File: src/rtl/atm_keypad_entry_if.sv
// Keypad entry <-> ATM controller signal bundle.
// master: the keypad entry block. slave: the controller / key source side.
interface atm_keypad_entry_if;
  logic        key_valid;
  logic [3:0]  key_code;
  logic        req_ready;
  logic        req_valid;
  logic [3:0]  acc_num;
  logic [13:0] pin;
  logic [13:0] new_pin;
  logic [15:0] amount;
  logic [2:0]  operation;
  logic        language;
  logic        err;
  logic        timeout;
  logic [2:0]  entry_state;

  modport master (
    input  key_valid, key_code, req_ready,
    output req_valid, acc_num, pin, new_pin, amount, operation,
           language, err, timeout, entry_state
  );

  modport slave (
    output key_valid, key_code, req_ready,
    input  req_valid, acc_num, pin, new_pin, amount, operation,
           language, err, timeout, entry_state
  );
endinterface

File: src/rtl/atm_keypad_entry.sv
// ATM keypad front-end: collects account, PIN, operation, amount and new PIN
// from key strobes and issues one transaction request with valid/ready.
module atm_keypad_entry #(
  parameter int unsigned TIMEOUT_CYCLES = 1000,
  parameter logic [2:0]  OP_BALANCE     = 3'd3,
  parameter logic [2:0]  OP_WITHDRAW    = 3'd4,
  parameter logic [2:0]  OP_DEPOSIT     = 3'd5,
  parameter logic [2:0]  OP_CHANGE_PIN  = 3'd6
) (
  input logic                 clk,
  input logic                 rst,
  atm_keypad_entry_if.master  bus
);

  localparam int unsigned TW = $clog2(TIMEOUT_CYCLES + 1);

  localparam logic [3:0] KEY_ENTER  = 4'hA;
  localparam logic [3:0] KEY_CLEAR  = 4'hB;
  localparam logic [3:0] KEY_CANCEL = 4'hC;
  localparam logic [3:0] KEY_LANG   = 4'hD;

  typedef enum logic [2:0] {
    S_ACC    = 3'd0,
    S_PIN    = 3'd1,
    S_OP     = 3'd2,
    S_AMT    = 3'd3,
    S_NEWPIN = 3'd4,
    S_ISSUE  = 3'd5
  } state_t;

  state_t        state_q, state_d;
  logic [3:0]    acc_q, acc_d;
  logic          acc_held_q, acc_held_d;
  logic [13:0]   pin_q, pin_d;
  logic [2:0]    pin_cnt_q, pin_cnt_d;
  logic [13:0]   newpin_q, newpin_d;
  logic [2:0]    newpin_cnt_q, newpin_cnt_d;
  logic [15:0]   amt_q, amt_d;
  logic [2:0]    op_key_q, op_key_d;   // 0 = none, 1..4 = menu key
  logic          lang_q, lang_d;
  logic          err_q, err_d;
  logic          timeout_q, timeout_d;
  logic [TW-1:0] timer_q, timer_d;

  logic          is_digit;
  logic          clr_all;
  logic          timer_run;
  logic [19:0]   amt_ext;

  assign is_digit = (bus.key_code <= 4'd9);
  assign amt_ext  = ({4'd0, amt_q} * 20'd10) + {16'd0, bus.key_code};

  // Next-state, field accumulation, error/timeout pulses and idle timer.
  always_comb begin
    state_d      = state_q;
    acc_d        = acc_q;
    acc_held_d   = acc_held_q;
    pin_d        = pin_q;
    pin_cnt_d    = pin_cnt_q;
    newpin_d     = newpin_q;
    newpin_cnt_d = newpin_cnt_q;
    amt_d        = amt_q;
    op_key_d     = op_key_q;
    lang_d       = lang_q;
    err_d        = 1'b0;
    timeout_d    = 1'b0;
    timer_d      = timer_q;
    clr_all      = 1'b0;

    timer_run = (state_q inside {S_PIN, S_OP, S_AMT, S_NEWPIN}) ||
                ((state_q == S_ACC) && acc_held_q);

    // A key on the would-be timeout edge wins: the abort path is only taken when idle.
    if (bus.key_valid) begin
      timer_d = '0;
    end else if (timer_run) begin
      if (timer_q == TW'(TIMEOUT_CYCLES - 1)) begin
        timer_d   = '0;
        timeout_d = 1'b1;
        clr_all   = 1'b1;
        state_d   = S_ACC;
      end else begin
        timer_d = timer_q + 1'b1;
      end
    end else begin
      timer_d = '0;
    end

    if (bus.key_valid) begin
      if ((state_q == S_ISSUE) || (bus.key_code >= 4'hE)) begin
        err_d = 1'b1;
      end else if (bus.key_code == KEY_LANG) begin
        if (state_q == S_ACC) lang_d = ~lang_q;
        else                  err_d  = 1'b1;
      end else if (bus.key_code == KEY_CANCEL) begin
        clr_all = 1'b1;
        state_d = S_ACC;
      end else begin
        unique case (state_q)
          S_ACC: begin
            if (is_digit) begin
              acc_d      = bus.key_code;
              acc_held_d = 1'b1;
            end else if (bus.key_code == KEY_CLEAR) begin
              acc_d      = '0;
              acc_held_d = 1'b0;
            end else if (acc_held_q) begin
              state_d = S_PIN;
            end else begin
              err_d = 1'b1;
            end
          end
          S_PIN: begin
            if (is_digit) begin
              if (pin_cnt_q == 3'd4) begin
                err_d = 1'b1;
              end else begin
                pin_d     = (pin_q * 14'd10) + {10'd0, bus.key_code};
                pin_cnt_d = pin_cnt_q + 3'd1;
              end
            end else if (bus.key_code == KEY_CLEAR) begin
              pin_d     = '0;
              pin_cnt_d = '0;
            end else if (pin_cnt_q == 3'd4) begin
              state_d = S_OP;
            end else begin
              err_d = 1'b1;
            end
          end
          S_NEWPIN: begin
            if (is_digit) begin
              if (newpin_cnt_q == 3'd4) begin
                err_d = 1'b1;
              end else begin
                newpin_d     = (newpin_q * 14'd10) + {10'd0, bus.key_code};
                newpin_cnt_d = newpin_cnt_q + 3'd1;
              end
            end else if (bus.key_code == KEY_CLEAR) begin
              newpin_d     = '0;
              newpin_cnt_d = '0;
            end else if (newpin_cnt_q == 3'd4) begin
              state_d = S_ISSUE;
            end else begin
              err_d = 1'b1;
            end
          end
          S_OP: begin
            if (is_digit) begin
              if ((bus.key_code >= 4'd1) && (bus.key_code <= 4'd4)) op_key_d = bus.key_code[2:0];
              else                                                  err_d    = 1'b1;
            end else if (bus.key_code == KEY_CLEAR) begin
              op_key_d = '0;
            end else begin
              unique case (op_key_q)
                3'd1:         state_d = S_ISSUE;
                3'd2, 3'd3:   state_d = S_AMT;
                3'd4:         state_d = S_NEWPIN;
                default:      err_d   = 1'b1;
              endcase
            end
          end
          S_AMT: begin
            if (is_digit) begin
              if (amt_ext > 20'd65535) err_d = 1'b1;
              else                     amt_d = amt_ext[15:0];
            end else if (bus.key_code == KEY_CLEAR) begin
              amt_d = '0;
            end else if (amt_q == 16'd0) begin
              err_d = 1'b1;
            end else begin
              state_d = S_ISSUE;
            end
          end
          default: err_d = 1'b1;
        endcase
      end
    end

    if ((state_q == S_ISSUE) && bus.req_ready) begin
      clr_all = 1'b1;
      state_d = S_ACC;
    end

    if (clr_all) begin
      acc_d        = '0;
      acc_held_d   = 1'b0;
      pin_d        = '0;
      pin_cnt_d    = '0;
      newpin_d     = '0;
      newpin_cnt_d = '0;
      amt_d        = '0;
      op_key_d     = '0;
    end
  end

  // State and field registers with synchronous reset.
  always_ff @(posedge clk) begin
    if (rst) begin
      state_q      <= S_ACC;
      acc_q        <= '0;
      acc_held_q   <= 1'b0;
      pin_q        <= '0;
      pin_cnt_q    <= '0;
      newpin_q     <= '0;
      newpin_cnt_q <= '0;
      amt_q        <= '0;
      op_key_q     <= '0;
      lang_q       <= 1'b0;
      err_q        <= 1'b0;
      timeout_q    <= 1'b0;
      timer_q      <= '0;
    end else begin
      state_q      <= state_d;
      acc_q        <= acc_d;
      acc_held_q   <= acc_held_d;
      pin_q        <= pin_d;
      pin_cnt_q    <= pin_cnt_d;
      newpin_q     <= newpin_d;
      newpin_cnt_q <= newpin_cnt_d;
      amt_q        <= amt_d;
      op_key_q     <= op_key_d;
      lang_q       <= lang_d;
      err_q        <= err_d;
      timeout_q    <= timeout_d;
      timer_q      <= timer_d;
    end
  end

  // Map the latched menu key to its operation code.
  always_comb begin
    bus.operation = '0;
    unique case (op_key_q)
      3'd1:    bus.operation = OP_BALANCE;
      3'd2:    bus.operation = OP_WITHDRAW;
      3'd3:    bus.operation = OP_DEPOSIT;
      3'd4:    bus.operation = OP_CHANGE_PIN;
      default: bus.operation = '0;
    endcase
  end

  assign bus.req_valid   = (state_q == S_ISSUE);
  assign bus.acc_num     = acc_q;
  assign bus.pin         = pin_q;
  assign bus.new_pin     = newpin_q;
  assign bus.amount      = amt_q;
  assign bus.language    = lang_q;
  assign bus.err         = err_q;
  assign bus.timeout     = timeout_q;
  assign bus.entry_state = state_q;

endmodule

File: src/flat_wrapper.sv
// flat-port wrapper written by rule: the top's interface ports become plain ports
module atm_keypad_entry_flat 
#(
  parameter int unsigned TIMEOUT_CYCLES = 1000,
  parameter logic [2:0]  OP_BALANCE     = 3'd3,
  parameter logic [2:0]  OP_WITHDRAW    = 3'd4,
  parameter logic [2:0]  OP_DEPOSIT     = 3'd5,
  parameter logic [2:0]  OP_CHANGE_PIN  = 3'd6
)
  (clk, rst, bus_key_valid, bus_key_code, bus_req_ready, bus_req_valid, bus_acc_num, bus_pin, bus_new_pin, bus_amount, bus_operation, bus_language, bus_err, bus_timeout, bus_entry_state);
  atm_keypad_entry_if bus_i ();
  input logic clk;
  input logic rst;
  input wire logic [$bits(bus_i.key_valid)-1:0] bus_key_valid;
  input wire logic [$bits(bus_i.key_code)-1:0] bus_key_code;
  input wire logic [$bits(bus_i.req_ready)-1:0] bus_req_ready;
  output wire logic [$bits(bus_i.req_valid)-1:0] bus_req_valid;
  output wire logic [$bits(bus_i.acc_num)-1:0] bus_acc_num;
  output wire logic [$bits(bus_i.pin)-1:0] bus_pin;
  output wire logic [$bits(bus_i.new_pin)-1:0] bus_new_pin;
  output wire logic [$bits(bus_i.amount)-1:0] bus_amount;
  output wire logic [$bits(bus_i.operation)-1:0] bus_operation;
  output wire logic [$bits(bus_i.language)-1:0] bus_language;
  output wire logic [$bits(bus_i.err)-1:0] bus_err;
  output wire logic [$bits(bus_i.timeout)-1:0] bus_timeout;
  output wire logic [$bits(bus_i.entry_state)-1:0] bus_entry_state;
  assign bus_i.key_valid = bus_key_valid;
  assign bus_i.key_code = bus_key_code;
  assign bus_i.req_ready = bus_req_ready;
  assign bus_req_valid = bus_i.req_valid;
  assign bus_acc_num = bus_i.acc_num;
  assign bus_pin = bus_i.pin;
  assign bus_new_pin = bus_i.new_pin;
  assign bus_amount = bus_i.amount;
  assign bus_operation = bus_i.operation;
  assign bus_language = bus_i.language;
  assign bus_err = bus_i.err;
  assign bus_timeout = bus_i.timeout;
  assign bus_entry_state = bus_i.entry_state;
  atm_keypad_entry #(.TIMEOUT_CYCLES(TIMEOUT_CYCLES), .OP_BALANCE(OP_BALANCE), .OP_WITHDRAW(OP_WITHDRAW), .OP_DEPOSIT(OP_DEPOSIT), .OP_CHANGE_PIN(OP_CHANGE_PIN)) u_core (.clk(clk), .rst(rst), .bus(bus_i));
endmodule
File: config.mk
export PLATFORM = ihp-sg13g2
export DESIGN_NAME = atm_keypad_entry_flat
export DESIGN_NICKNAME = d
export VERILOG_FILES = /design/src/rtl/atm_keypad_entry_if.sv /design/src/rtl/atm_keypad_entry.sv /design/src/flat_wrapper.sv
export SDC_FILE = /design/constraint.sdc
export NUM_CORES = 1
export LEC_CHECK = 0
export ABC_CLOCK_PERIOD_IN_PS = 2710
export BUFFER_PORTS_ARGS = -buffer_cell sg13g2_buf_2
export CAP_MARGIN = 25
export CORE_AREA = 24 24 180 183
export DETAILED_ROUTE_END_ITERATION = 7
export DIE_AREA = 0 0 204 207
export GPL_TIMING_DRIVEN = 0
export PLACE_DENSITY = 0.9
export SETUP_SLACK_MARGIN = 0.02
export SYNTH_ARGS = -nofsm -noshare
export SYNTH_HDL_FRONTEND = slang
export SYNTH_SLANG_ARGS = --single-unit
export TNS_END_PERCENT = 50
File: constraint.sdc
create_clock -name clk -period 2.71 [get_ports clk]
set_clock_uncertainty 0.05 [all_clocks]
set_input_delay 0.1355 -clock clk [delete_from_list [all_inputs] [get_ports clk]]
set_output_delay 0.1355 -clock clk [all_outputs]
set_load 0.005 [all_outputs]
# Word level (Yosys, flattened, before mapping)
# Cells that the tools add are included.
# W data, S select, Z words.
# totals
reg_bits	74
in_bits	8
out_inout_bits	58
elab_cells	148
# op_classes
n_addsub	6
multipliers	3
order_cmp	5
n_eq_ne	19
n_mux	75
bitwise_logic	6
reduce_logical	21
# op_table
operator	count
$mux W3	28
$mux W14	5
$mux W16	3
$mux W1	33
$add A14 B4 Y14	2
$mul A14 B3 Y13 const B	2
$reduce_and A7 Y1	4
$add A20 B4 Y20	1
$gt A20 B16 Y1 const B	1
$mul A16 B3 Y19 const B	1
$logic_not A16 Y1	1
$eq A3 B3 Y1 const B	5
$pmux W3 S5	1
$eq A3 B2 Y1 const B	4
$eq A4 B4 Y1 const B	3
$pmux W3 S4	1
$add A10 B1 Y10 const B	1
$eq A10 B10 Y1 const B	1
$pmux W3 S3	1
$mux W4	2
$ne A2 B2 Y1 const B	4
$reduce_or A2 Y1	4
$reduce_or A4 Y1	2
$add A3 B1 Y3 const B	2
14 further kinds	23

# Logic depth before layout (Yosys ltp)
# Gate-level depths: netlist of the first run.
# logic_depth
ltp_word	13
mapped_depth	17

# Worst setup path after synthesis of the first run
# Ideal clock, no wire load.
# synth_timing
kind	register to register
from	reg u_core.amt_q[6] (netlist: u_core.bus.amount[6])
to	reg u_core.amt_q[8] (netlist: u_core.bus.amount[8])
t_arrival_ns	2.231
setup_slack_ns	0.307
path_stages_with_launch	15
period_less_slack_ns	2.403
cell_sequence	dfrbpq_1 -> buf_16 -> xor2_1 -> xnor2_1 -> a21o_1 -> nand3_1 -> a221oi_1 -> xor2_1 -> nor4_2 -> and3_1 -> a21oi_1 -> a221oi_1 -> buf_8 -> buf_16 -> mux2_1
# synth_between
elab_chain_cells	5
# synth_lines
element	line_no	source
from (decl)	atm_keypad_entry.sv:38	logic [15:0] amt_q, amt_d;
from (signal assigned)	atm_keypad_entry.sv:220	amt_q <= amt_d;
$mul A16 B3 Y19 (*)	atm_keypad_entry.sv:51	assign amt_ext = ({4'd0, amt_q} * 20'd10) + {16'd0, bus.key_code};
$add A20 B4 Y20 (*)	atm_keypad_entry.sv:51	
$gt A20 B16 Y1	atm_keypad_entry.sv:164	if (amt_ext > 20'd65535) err_d = 1'b1;
$ne A2 B2 Y1 (no source line)	n/a	
$reduce_and A7 Y1 (no source line)	n/a	
# Every way passes the cells marked *; elsewhere a longest branch is shown, timed or not. The select of a mux whose other input is x is not followed.
# A chain may end at the register's enable or synchronous reset.

# Final worst setup path of the first run
# layout_timing
from	reg u_core.amt_q[8] (netlist: u_core.bus.amount[8])
to	reg u_core.amt_q[9] (netlist: u_core.bus.amount[9])
# The elaborated chain is that of the path after synthesis.

==> summary.txt, run 1 <==
Setup path
  • Crit-path leading delay family: compound AO/OA/AOI/OAI gates
  • Worst path max stage delay: 230 ps
  • Worst Path Buf+Inv: 9
  • R2R Setup Slk: -110 ps
  • Setup crit start kind: flip-flop
  • Critical path type: reg2reg
  • CP Max Fanout: 8
  • Launch point of the worst reg-to-reg path: u_core.bus.amount[8]$_SDFFE_PP0P_
  • Crit-path cells: buf_8, buf_4, buf_8, and2_2, a22oi_1, a21o_1, nand2_2, a221oi_1, buf_2, o21ai_1, buf_2, buf_1, nor4_1, a21o_1, a22oi_1, a221oi_1, buf_8, buf_16, buf_16, mux2_1
  • Arr. time, crit path: 2940 ps
  • Most used cell, CP: buf_8
  • Worst Setup End Kind: flip-flop
  • Reg-to-reg endpoint: u_core.bus.amount[9]$_SDFFE_PP0P_
  • R2R depth: 20
  • CP required: 2830 ps
  • Slowest cell on crit path: a221oi_1
  • Cell count along the critical path: 20

Routing
  • Drt pass-1 iters: 5
  • Detailed Route Iter0 Violations: 950
  • Final WL: 38.9 mm
  • Via-to-Cell Ratio: approximately 6.6
  • DRC Markers: 0
  • Via count: around 10000
  • Routed Antenna Nets: 0
  • Avg WL per Cell: 25.3 microns

Logic synthesis
  • Mapped Area: 0.0150 sq mm
  • Mux contribution to synthesized area: 2.54%
  • Commonest cells in the netlist: nor2_1, nand2_1, a21oi_1
  • Main synth FF type: dfrbpq_1
  • Post-synthesis register bit count: 74
  • Leading area contributor after synthesis: dfrbpq_1
  • Syn avg cell area: 12.1 sq um
  • Largest family of logic cells by synthesized area: simple AND/OR/NAND/NOR gates
  • YS warnings: 1
  • Complex-gate fraction of the synthesized area: around a fifth
  • Post-synthesis sequential area ratio: 24.1%
  • Top cell type's share of synthesized area: 24.1%
  • Most common cell in the netlist: nor2_1
  • Syn Inst Count: between 1000 and 1500
  • Synth top area cells: dfrbpq_1, xnor2_1, nor2_1
  • Simple-Gate Fraction of Synth Area: 31.6%
  • Count of cell types in the netlist: 36
  • Xor-xnor portion of the synthesized cell area: 11.6%

Global route
  • Overflow after GRT: 0
  • Total GRT Usage: between 10% and 20%
  • Initial antenna violation count: 0
  • Largest net degree at the start of global routing: 17
  • First-pass GRT wire length: a little under 60 mm
  • Number of global-route vias before repair: 9105

Placed design
  • RD Place Congestion: 0.486
  • Pre-CTS setup slack: -651 ps
  • Post-DP HPWL: 27.9 mm
  • IO buf count: 63
  • Placement Cell Area: 0.0167 sq mm

Timing
  • Fin crit share: 104%
  • Final Slew Violations: 0
  • Slew @ Worst Pin: between 300 and 400 ps
  • Max_slew headroom: 84.1%
  • Post-Route Setup TNS: -1260 ps
  • Fmax: approximately 0.36 GHz
  • Clock period minus worst slack: 2820 ps
  • Final Hold Fails: 0
  • Final Worst Setup Slack: -107 ps
  • Final Setup Violations: 16
  • RSZ-0062 raised after global routing: true
  • Max-fanout violation count: 1

CTS
  • H-Tree Depth: 4
  • Total CTS buffers: 17
  • TritonCTS clock tree: built
  • Clk buf depth: 2
  • Root Buffer: buf_8
  • CTS clk-pin slew, worst paths: 30 ps
  • Clock Sinks: 74
  • Clock Latency Late Sink: 300 ps

Floorplanning
  • Row cnt: 41
  • Die Outline Area: 0.0422 sq mm
  • Die Wd: 204 microns
  • Io pins: 66
  • Tap Cells: 0
  • Initial Util: 62.2%
  • Die Height: 207 microns
  • Core Box Area: between 0.02 and 0.025 sq mm

Layout
  • Post-route cell area: 0.0184 sq mm
  • Diodes inserted: 0
  • Layout Utilization: 76.1%
  • Area taken by multi-input logic gates: 0.0102 sq mm
  • Filler cells: 1124
  • Layout area overhead: 22.5%
  • Register Area: 0.00364 sq mm
  • Ratio of cells with drive above 1 in the final layout: 11.8%
  • Final #Nets: 1541

Job
  • Max Cap Viol: 0

Hold path
  • Hold path startpoint: bus_req_ready
  • Hold Path Stages: 4
  • Tightest Hold Check Type: in2reg
  • Hold EP: u_core.bus.entry_state[1]$_SDFF_PP0_

Status
  • Status: finished with violations
  • Failing checks: max-fanout violations, negative setup slack

Power and ir drop
  • P per Cell Area: approximately 160 mW/mm^2
  • VDD IR max: 0.00388 V
  • Leakage: 0.477 uW
  • Overall Power: 2890 uW
## layout make-up
cell class	instances	share of cell area [%]
buffer	122	6.26
clock buffer	17	4.07
clock inverter	6	0.177
inverter	47	1.45
multi-input combinational	995	55.3
sequential	74	19.8
tie	74	2.92
timing repair buffer	202	10.0
## stage by stage
stage | std cells | hold slack (ps)
3_5_place_dp | 1452 | 235
3_3_place_gp | 1375 | 235
2_1_floorplan | 1312 | 141
5_1_grt | 1537 | 71.4
6_report | 1537 | 106
4_1_cts | 1507 | 82.1
## sequential cells by signal, summed over array words and instances, names as in the netlist, 3 cells and up
name and flops:
u_core.timer_q 10, u_core.newpin_cnt_q 3, u_core.pin_cnt_q 3, u_core.bus.amount 16, u_core.bus.new_pin 14, u_core.bus.entry_state 3
u_core.bus.pin 14, u_core.bus.acc_num 4, u_core.op_key_q 3
## where the power goes
group | internal (uW) | switching [uW]
Sequential | 1490 | 2.14
Clock | 890 | 407
Combinational | 29.9 | 79.9
## layout by cell type (no fill, tap or decap), drive strengths merged, types with 17 or more instances in the layout
cell / n
tiehi: 74
a22oi: 50
inv: 53
nor2: 165
xor2: 36
nor3: 43
a21oi: 97
xnor2: 84
buf: 340
mux2: 21
or2: 17
nand4: 18
o21ai: 94
and2: 45
nand2b: 37
dfrbpq: 74
a221oi: 36
nor4: 18
nand2: 99
nand3: 40
nor2b: 29
a21o: 29
## cell families after synthesis
kind of cell,Yosys count
buffers and inverters,169
other,1
xor gates and xnor gates,120
muxes,21
AOI/OAI and AO/OA,306
and+or+nand+nor,548
DFF,74
## worst max path at each step
stage                                            from                           endpoint
finish              u_core.bus.amount[8]$_SDFFE_PP0P_  u_core.bus.amount[9]$_SDFFE_PP0P_
global route        u_core.bus.amount[8]$_SDFFE_PP0P_  u_core.bus.amount[9]$_SDFFE_PP0P_
CTS                 u_core.bus.amount[8]$_SDFFE_PP0P_  u_core.bus.amount[9]$_SDFFE_PP0P_
detailed placement  u_core.bus.amount[7]$_SDFFE_PP0P_  u_core.bus.amount[9]$_SDFFE_PP0P_
global placement    u_core.bus.amount[9]$_SDFFE_PP0P_  u_core.bus.amount[7]$_SDFFE_PP0P_
floorplan           u_core.bus.amount[6]$_SDFFE_PP0P_  u_core.bus.amount[8]$_SDFFE_PP0P_
## tightest hold or removal path: cells and delay by family
family          cells  cell delay, ps
compound gates      2             130
buf+inv             2             150
## per-layer routing
layer	part of all wire (%)	wire [microns]	global-route usage (%)	vias to the layer above
Metal2	50	19200	31.8	4562
Metal4	12	4780	0.973	22
Metal1	-	-	-	4825
Metal5	0.21	83	0	-
Metal3	38	14800	15.4	786
## repair_timing
item                                    CTS  global route
resized for setup                        44            55
hold buffers                              1             0
endpoints found under the hold margin     1             0
setup buffers                            31            31
pin swaps                                26            44
endpoints found under the setup margin   18            18
(Power assumes the default switching activity.)
==> inputs of run 2 (changes only) <==
--- a/config.mk
+++ b/config.mk
@@ -13,6 +13,7 @@
 export DIE_AREA = 0 0 204 207
 export GPL_TIMING_DRIVEN = 0
 export PLACE_DENSITY = 0.9
+export REMOVE_ABC_BUFFERS = 1
 export SETUP_SLACK_MARGIN = 0.02
 export SYNTH_ARGS = -nofsm -noshare
 export SYNTH_HDL_FRONTEND = slang
==> summary.txt, run 2 (same netlist as run 1, synthesis figures left out) <==
Floorplanning
  • Initial Util: 62.2% (unchanged)
  • Die Outline Area: 0.0422 sq mm (unchanged)
  • Row cnt: 41 (unchanged)
  • Die Wd: 204 microns (unchanged)
  • Io pins: 66 (unchanged)
  • Core Box Area: 0.0242 sq mm (unchanged)
  • Tap Cells: 0 (unchanged)
  • Die Height: 207 microns (unchanged)

Setup path
  • Worst Path Buf+Inv: 6 (-3)
  • Worst path max stage delay: 300 ps (+70 ps)
  • Setup crit start kind: flip-flop
  • R2R depth: 16 (-20%)
  • R2R Setup Slk: 40 ps (+150 ps)
  • Arr. time, crit path: 2790 ps (-150 ps)
  • Critical path type: reg2reg
  • Launch point of the worst reg-to-reg path: u_core.bus.amount[7]$_SDFFE_PP0P_
  • Crit-path cells: buf_8, buf_16, xnor2_1, nor3_2, or3_1, nand3_1, a221oi_1, buf_2, buf_1, xnor2_1, nand4_1, nand4_1, a221oi_1, buf_4, buf_16, mux2_1
  • CP Max Fanout: 8 (unchanged)
  • Crit-path leading delay family: simple AND/OR/NAND/NOR gates
  • CP required: 2830 ps (about the same)
  • Slowest cell on crit path: a221oi_1
  • Worst Setup End Kind: flip-flop
  • Reg-to-reg endpoint: u_core.bus.amount[13]$_SDFFE_PP0P_

Hold path
  • Hold path startpoint: bus_req_ready
  • Tightest Hold Check Type: in2reg
  • Hold EP: u_core.bus.entry_state[1]$_SDFF_PP0_
  • Hold Path Stages: 3 (-1)

CTS
  • Clock Sinks: 74 (unchanged)
  • Clock Latency Late Sink: 290 ps (about the same)
  • TritonCTS clock tree: built
  • H-Tree Depth: 4 (unchanged)
  • Root Buffer: buf_8
  • CTS clk-pin slew, worst paths: 30 ps (about the same)
  • Total CTS buffers: 17 (unchanged)
  • Clk buf depth: 2 (unchanged)

Timing
  • Fmax: 0.374 GHz (+5.5%)
  • Max-fanout violation count: 1 (unchanged)
  • Fin crit share: 98.5% (-5.4 points)
  • RSZ-0062 raised after global routing: true
  • Final Slew Violations: 0 (unchanged)
  • Post-Route Setup TNS: 0 ps (+1260 ps)
  • Max_slew headroom: 84.2% (about the same)
  • Final Setup Violations: 0 (-16)
  • Clock period minus worst slack: 2670 ps (-146 ps)
  • Slew @ Worst Pin: 397 ps (-1.21 ps)
  • Final Hold Fails: 0 (unchanged)

Placed design
  • IO buf count: 65 (+3.2%)
  • RD Place Congestion: 0.498 (+2.4%)
  • Post-DP HPWL: 25.7 mm (-8.0%)

Global route
  • Total GRT Usage: 10.8% (-0.74 points)
  • First-pass GRT wire length: 55.9 mm (-4.7%)
  • Largest net degree at the start of global routing: 17 (unchanged)
  • Number of global-route vias before repair: 8840 (-2.9%)
  • Overflow after GRT: 0 (unchanged)
  • Initial antenna violation count: 0 (unchanged)

Routing
  • Via-to-Cell Ratio: 6.77 (+2.0%)
  • Via count: 9950 (-2.4%)
  • Detailed Route Iter0 Violations: 1055 (+11%)
  • Final WL: 36.5 mm (-5.9%)
  • DR WL Metal4: 3.48 mm (-27%)
  • Avg WL per Cell: 24.9 microns (-1.6%)
  • Drt pass-1 iters: 5 (unchanged)
  • DRC Markers: 0 (unchanged)
  • WL Metal3: 14.4 mm (-2.8%)
  • Routed Antenna Nets: 0 (unchanged)
  • DRT Metal2 WL: 18.6 mm (-3.3%)

Status
  • Failing checks: max-fanout violations
  • Status: finished with violations

Layout
  • Layout area overhead: 17.8%
  • Final #Nets: 1474 (-4.3%)
  • Most frequent cells in the layout: nor2_1, buf_1, nand2_1
  • Diodes inserted: 0 (unchanged)
  • Filler cells: 1107 (-1.5%)
  • Max FFs per register: 16 (unchanged)
  • Ratio of cells with drive above 1 in the final layout: 10.8% (-1.0 points)
  • Leading cell type in the layout, fill and taps excluded: nor2_1

Power and ir drop
  • Overall Power: 2870 uW (-0.91%)
  • Leakage: 0.517 uW (+8.5%)
  • VDD IR max: 0.00532 V (+37%)
  • P per Cell Area: 162 mW/mm^2 (+3.0%)

Job
  • Max Cap Viol: 0 (unchanged)
-- run 2: cell type report --
type | count | area (sq um) | area share [%]
Clock inverter | 6 | 32.7 | 0.184
Inverter | 47 | 258 | 1.45
Clock buffer | 17 | 749 | 4.23
Timing Repair Buffer | 257 | 2340 | 13.2
Tie cell | 74 | 537 | 3.03
Multi-Input combinational cell | 995 | 10200 | 57.3
Sequential cell | 74 | 3640 | 20.6
-- run 2: worst min-delay path: stages --
cell and delay (ps):
buf_2 50, a21o_1 130, a21oi_1 40
-- run 2: power by group --
part | internal [uW] | total (uW) | switching [uW]
Combinational | 28.9 | 108 | 78.6
Sequential | 1490 | 1490 | 1.98
Clock | 888 | 1270 | 384
Total | 2400 | 2870 | 464
-- run 2: timing repair --
action | CTS | global route
hold endpoints to repair | 1 | 0
gates cloned | 0 | 0
gates resized for setup | 41 | 56
hold buffers | 1 | 0
setup endpoints to repair | 18 | 20
pin swaps | 19 | 38
setup buffers | 25 | 31
-- run 2: how the worst max path moves through the flow --
stage,startpoint,depth (start not counted),endpoint,slack (ps)
after floorplan,u_core.bus.amount[4]$_SDFFE_PP0P_,11,u_core.bus.amount[0]$_SDFFE_PP0P_,-460
after global placement,u_core.bus.amount[7]$_SDFFE_PP0P_,11,u_core.bus.amount[6]$_SDFFE_PP0P_,-1210
after detailed placement,bus_key_code[3],18,u_core.bus.amount[13]$_SDFFE_PP0P_,-800
after CTS,u_core.bus.amount[8]$_SDFFE_PP0P_,17,u_core.bus.amount[1]$_SDFFE_PP0P_,20
after global routing,u_core.bus.amount[7]$_SDFFE_PP0P_,16,u_core.bus.amount[4]$_SDFFE_PP0P_,-110
final,u_core.bus.amount[7]$_SDFFE_PP0P_,16,u_core.bus.amount[13]$_SDFFE_PP0P_,40
-- run 2: metal layers --
layer | global-route usage [%] | vias up | share of wire [%]
Metal2 | 29.9 | 4530 | 51
Metal1 | - | 4701 | -
Metal3 | 14.8 | 700 | 39
Metal4 | 0.349 | 19 | 9.5
Metal5 | 0 | - | 0.34
-- run 2: stage by stage --
stage | util (%) | hold WS, ps | cells | setup slack, ps | area, sq um
2_1_floorplan | - | 141 | 1190 | -464 | 14500
3_3_place_gp | 62.2 | 229 | 1255 | -1210 | 15000
3_5_place_dp | 66.5 | 235 | 1397 | -796 | 16100
4_1_cts | 71.2 | 29.4 | 1443 | 20.6 | 17200
5_1_grt | 73.2 | 50.4 | 1470 | -108 | 17700
6_report | 73.2 | 51.2 | 1470 | 39.6 | 17700
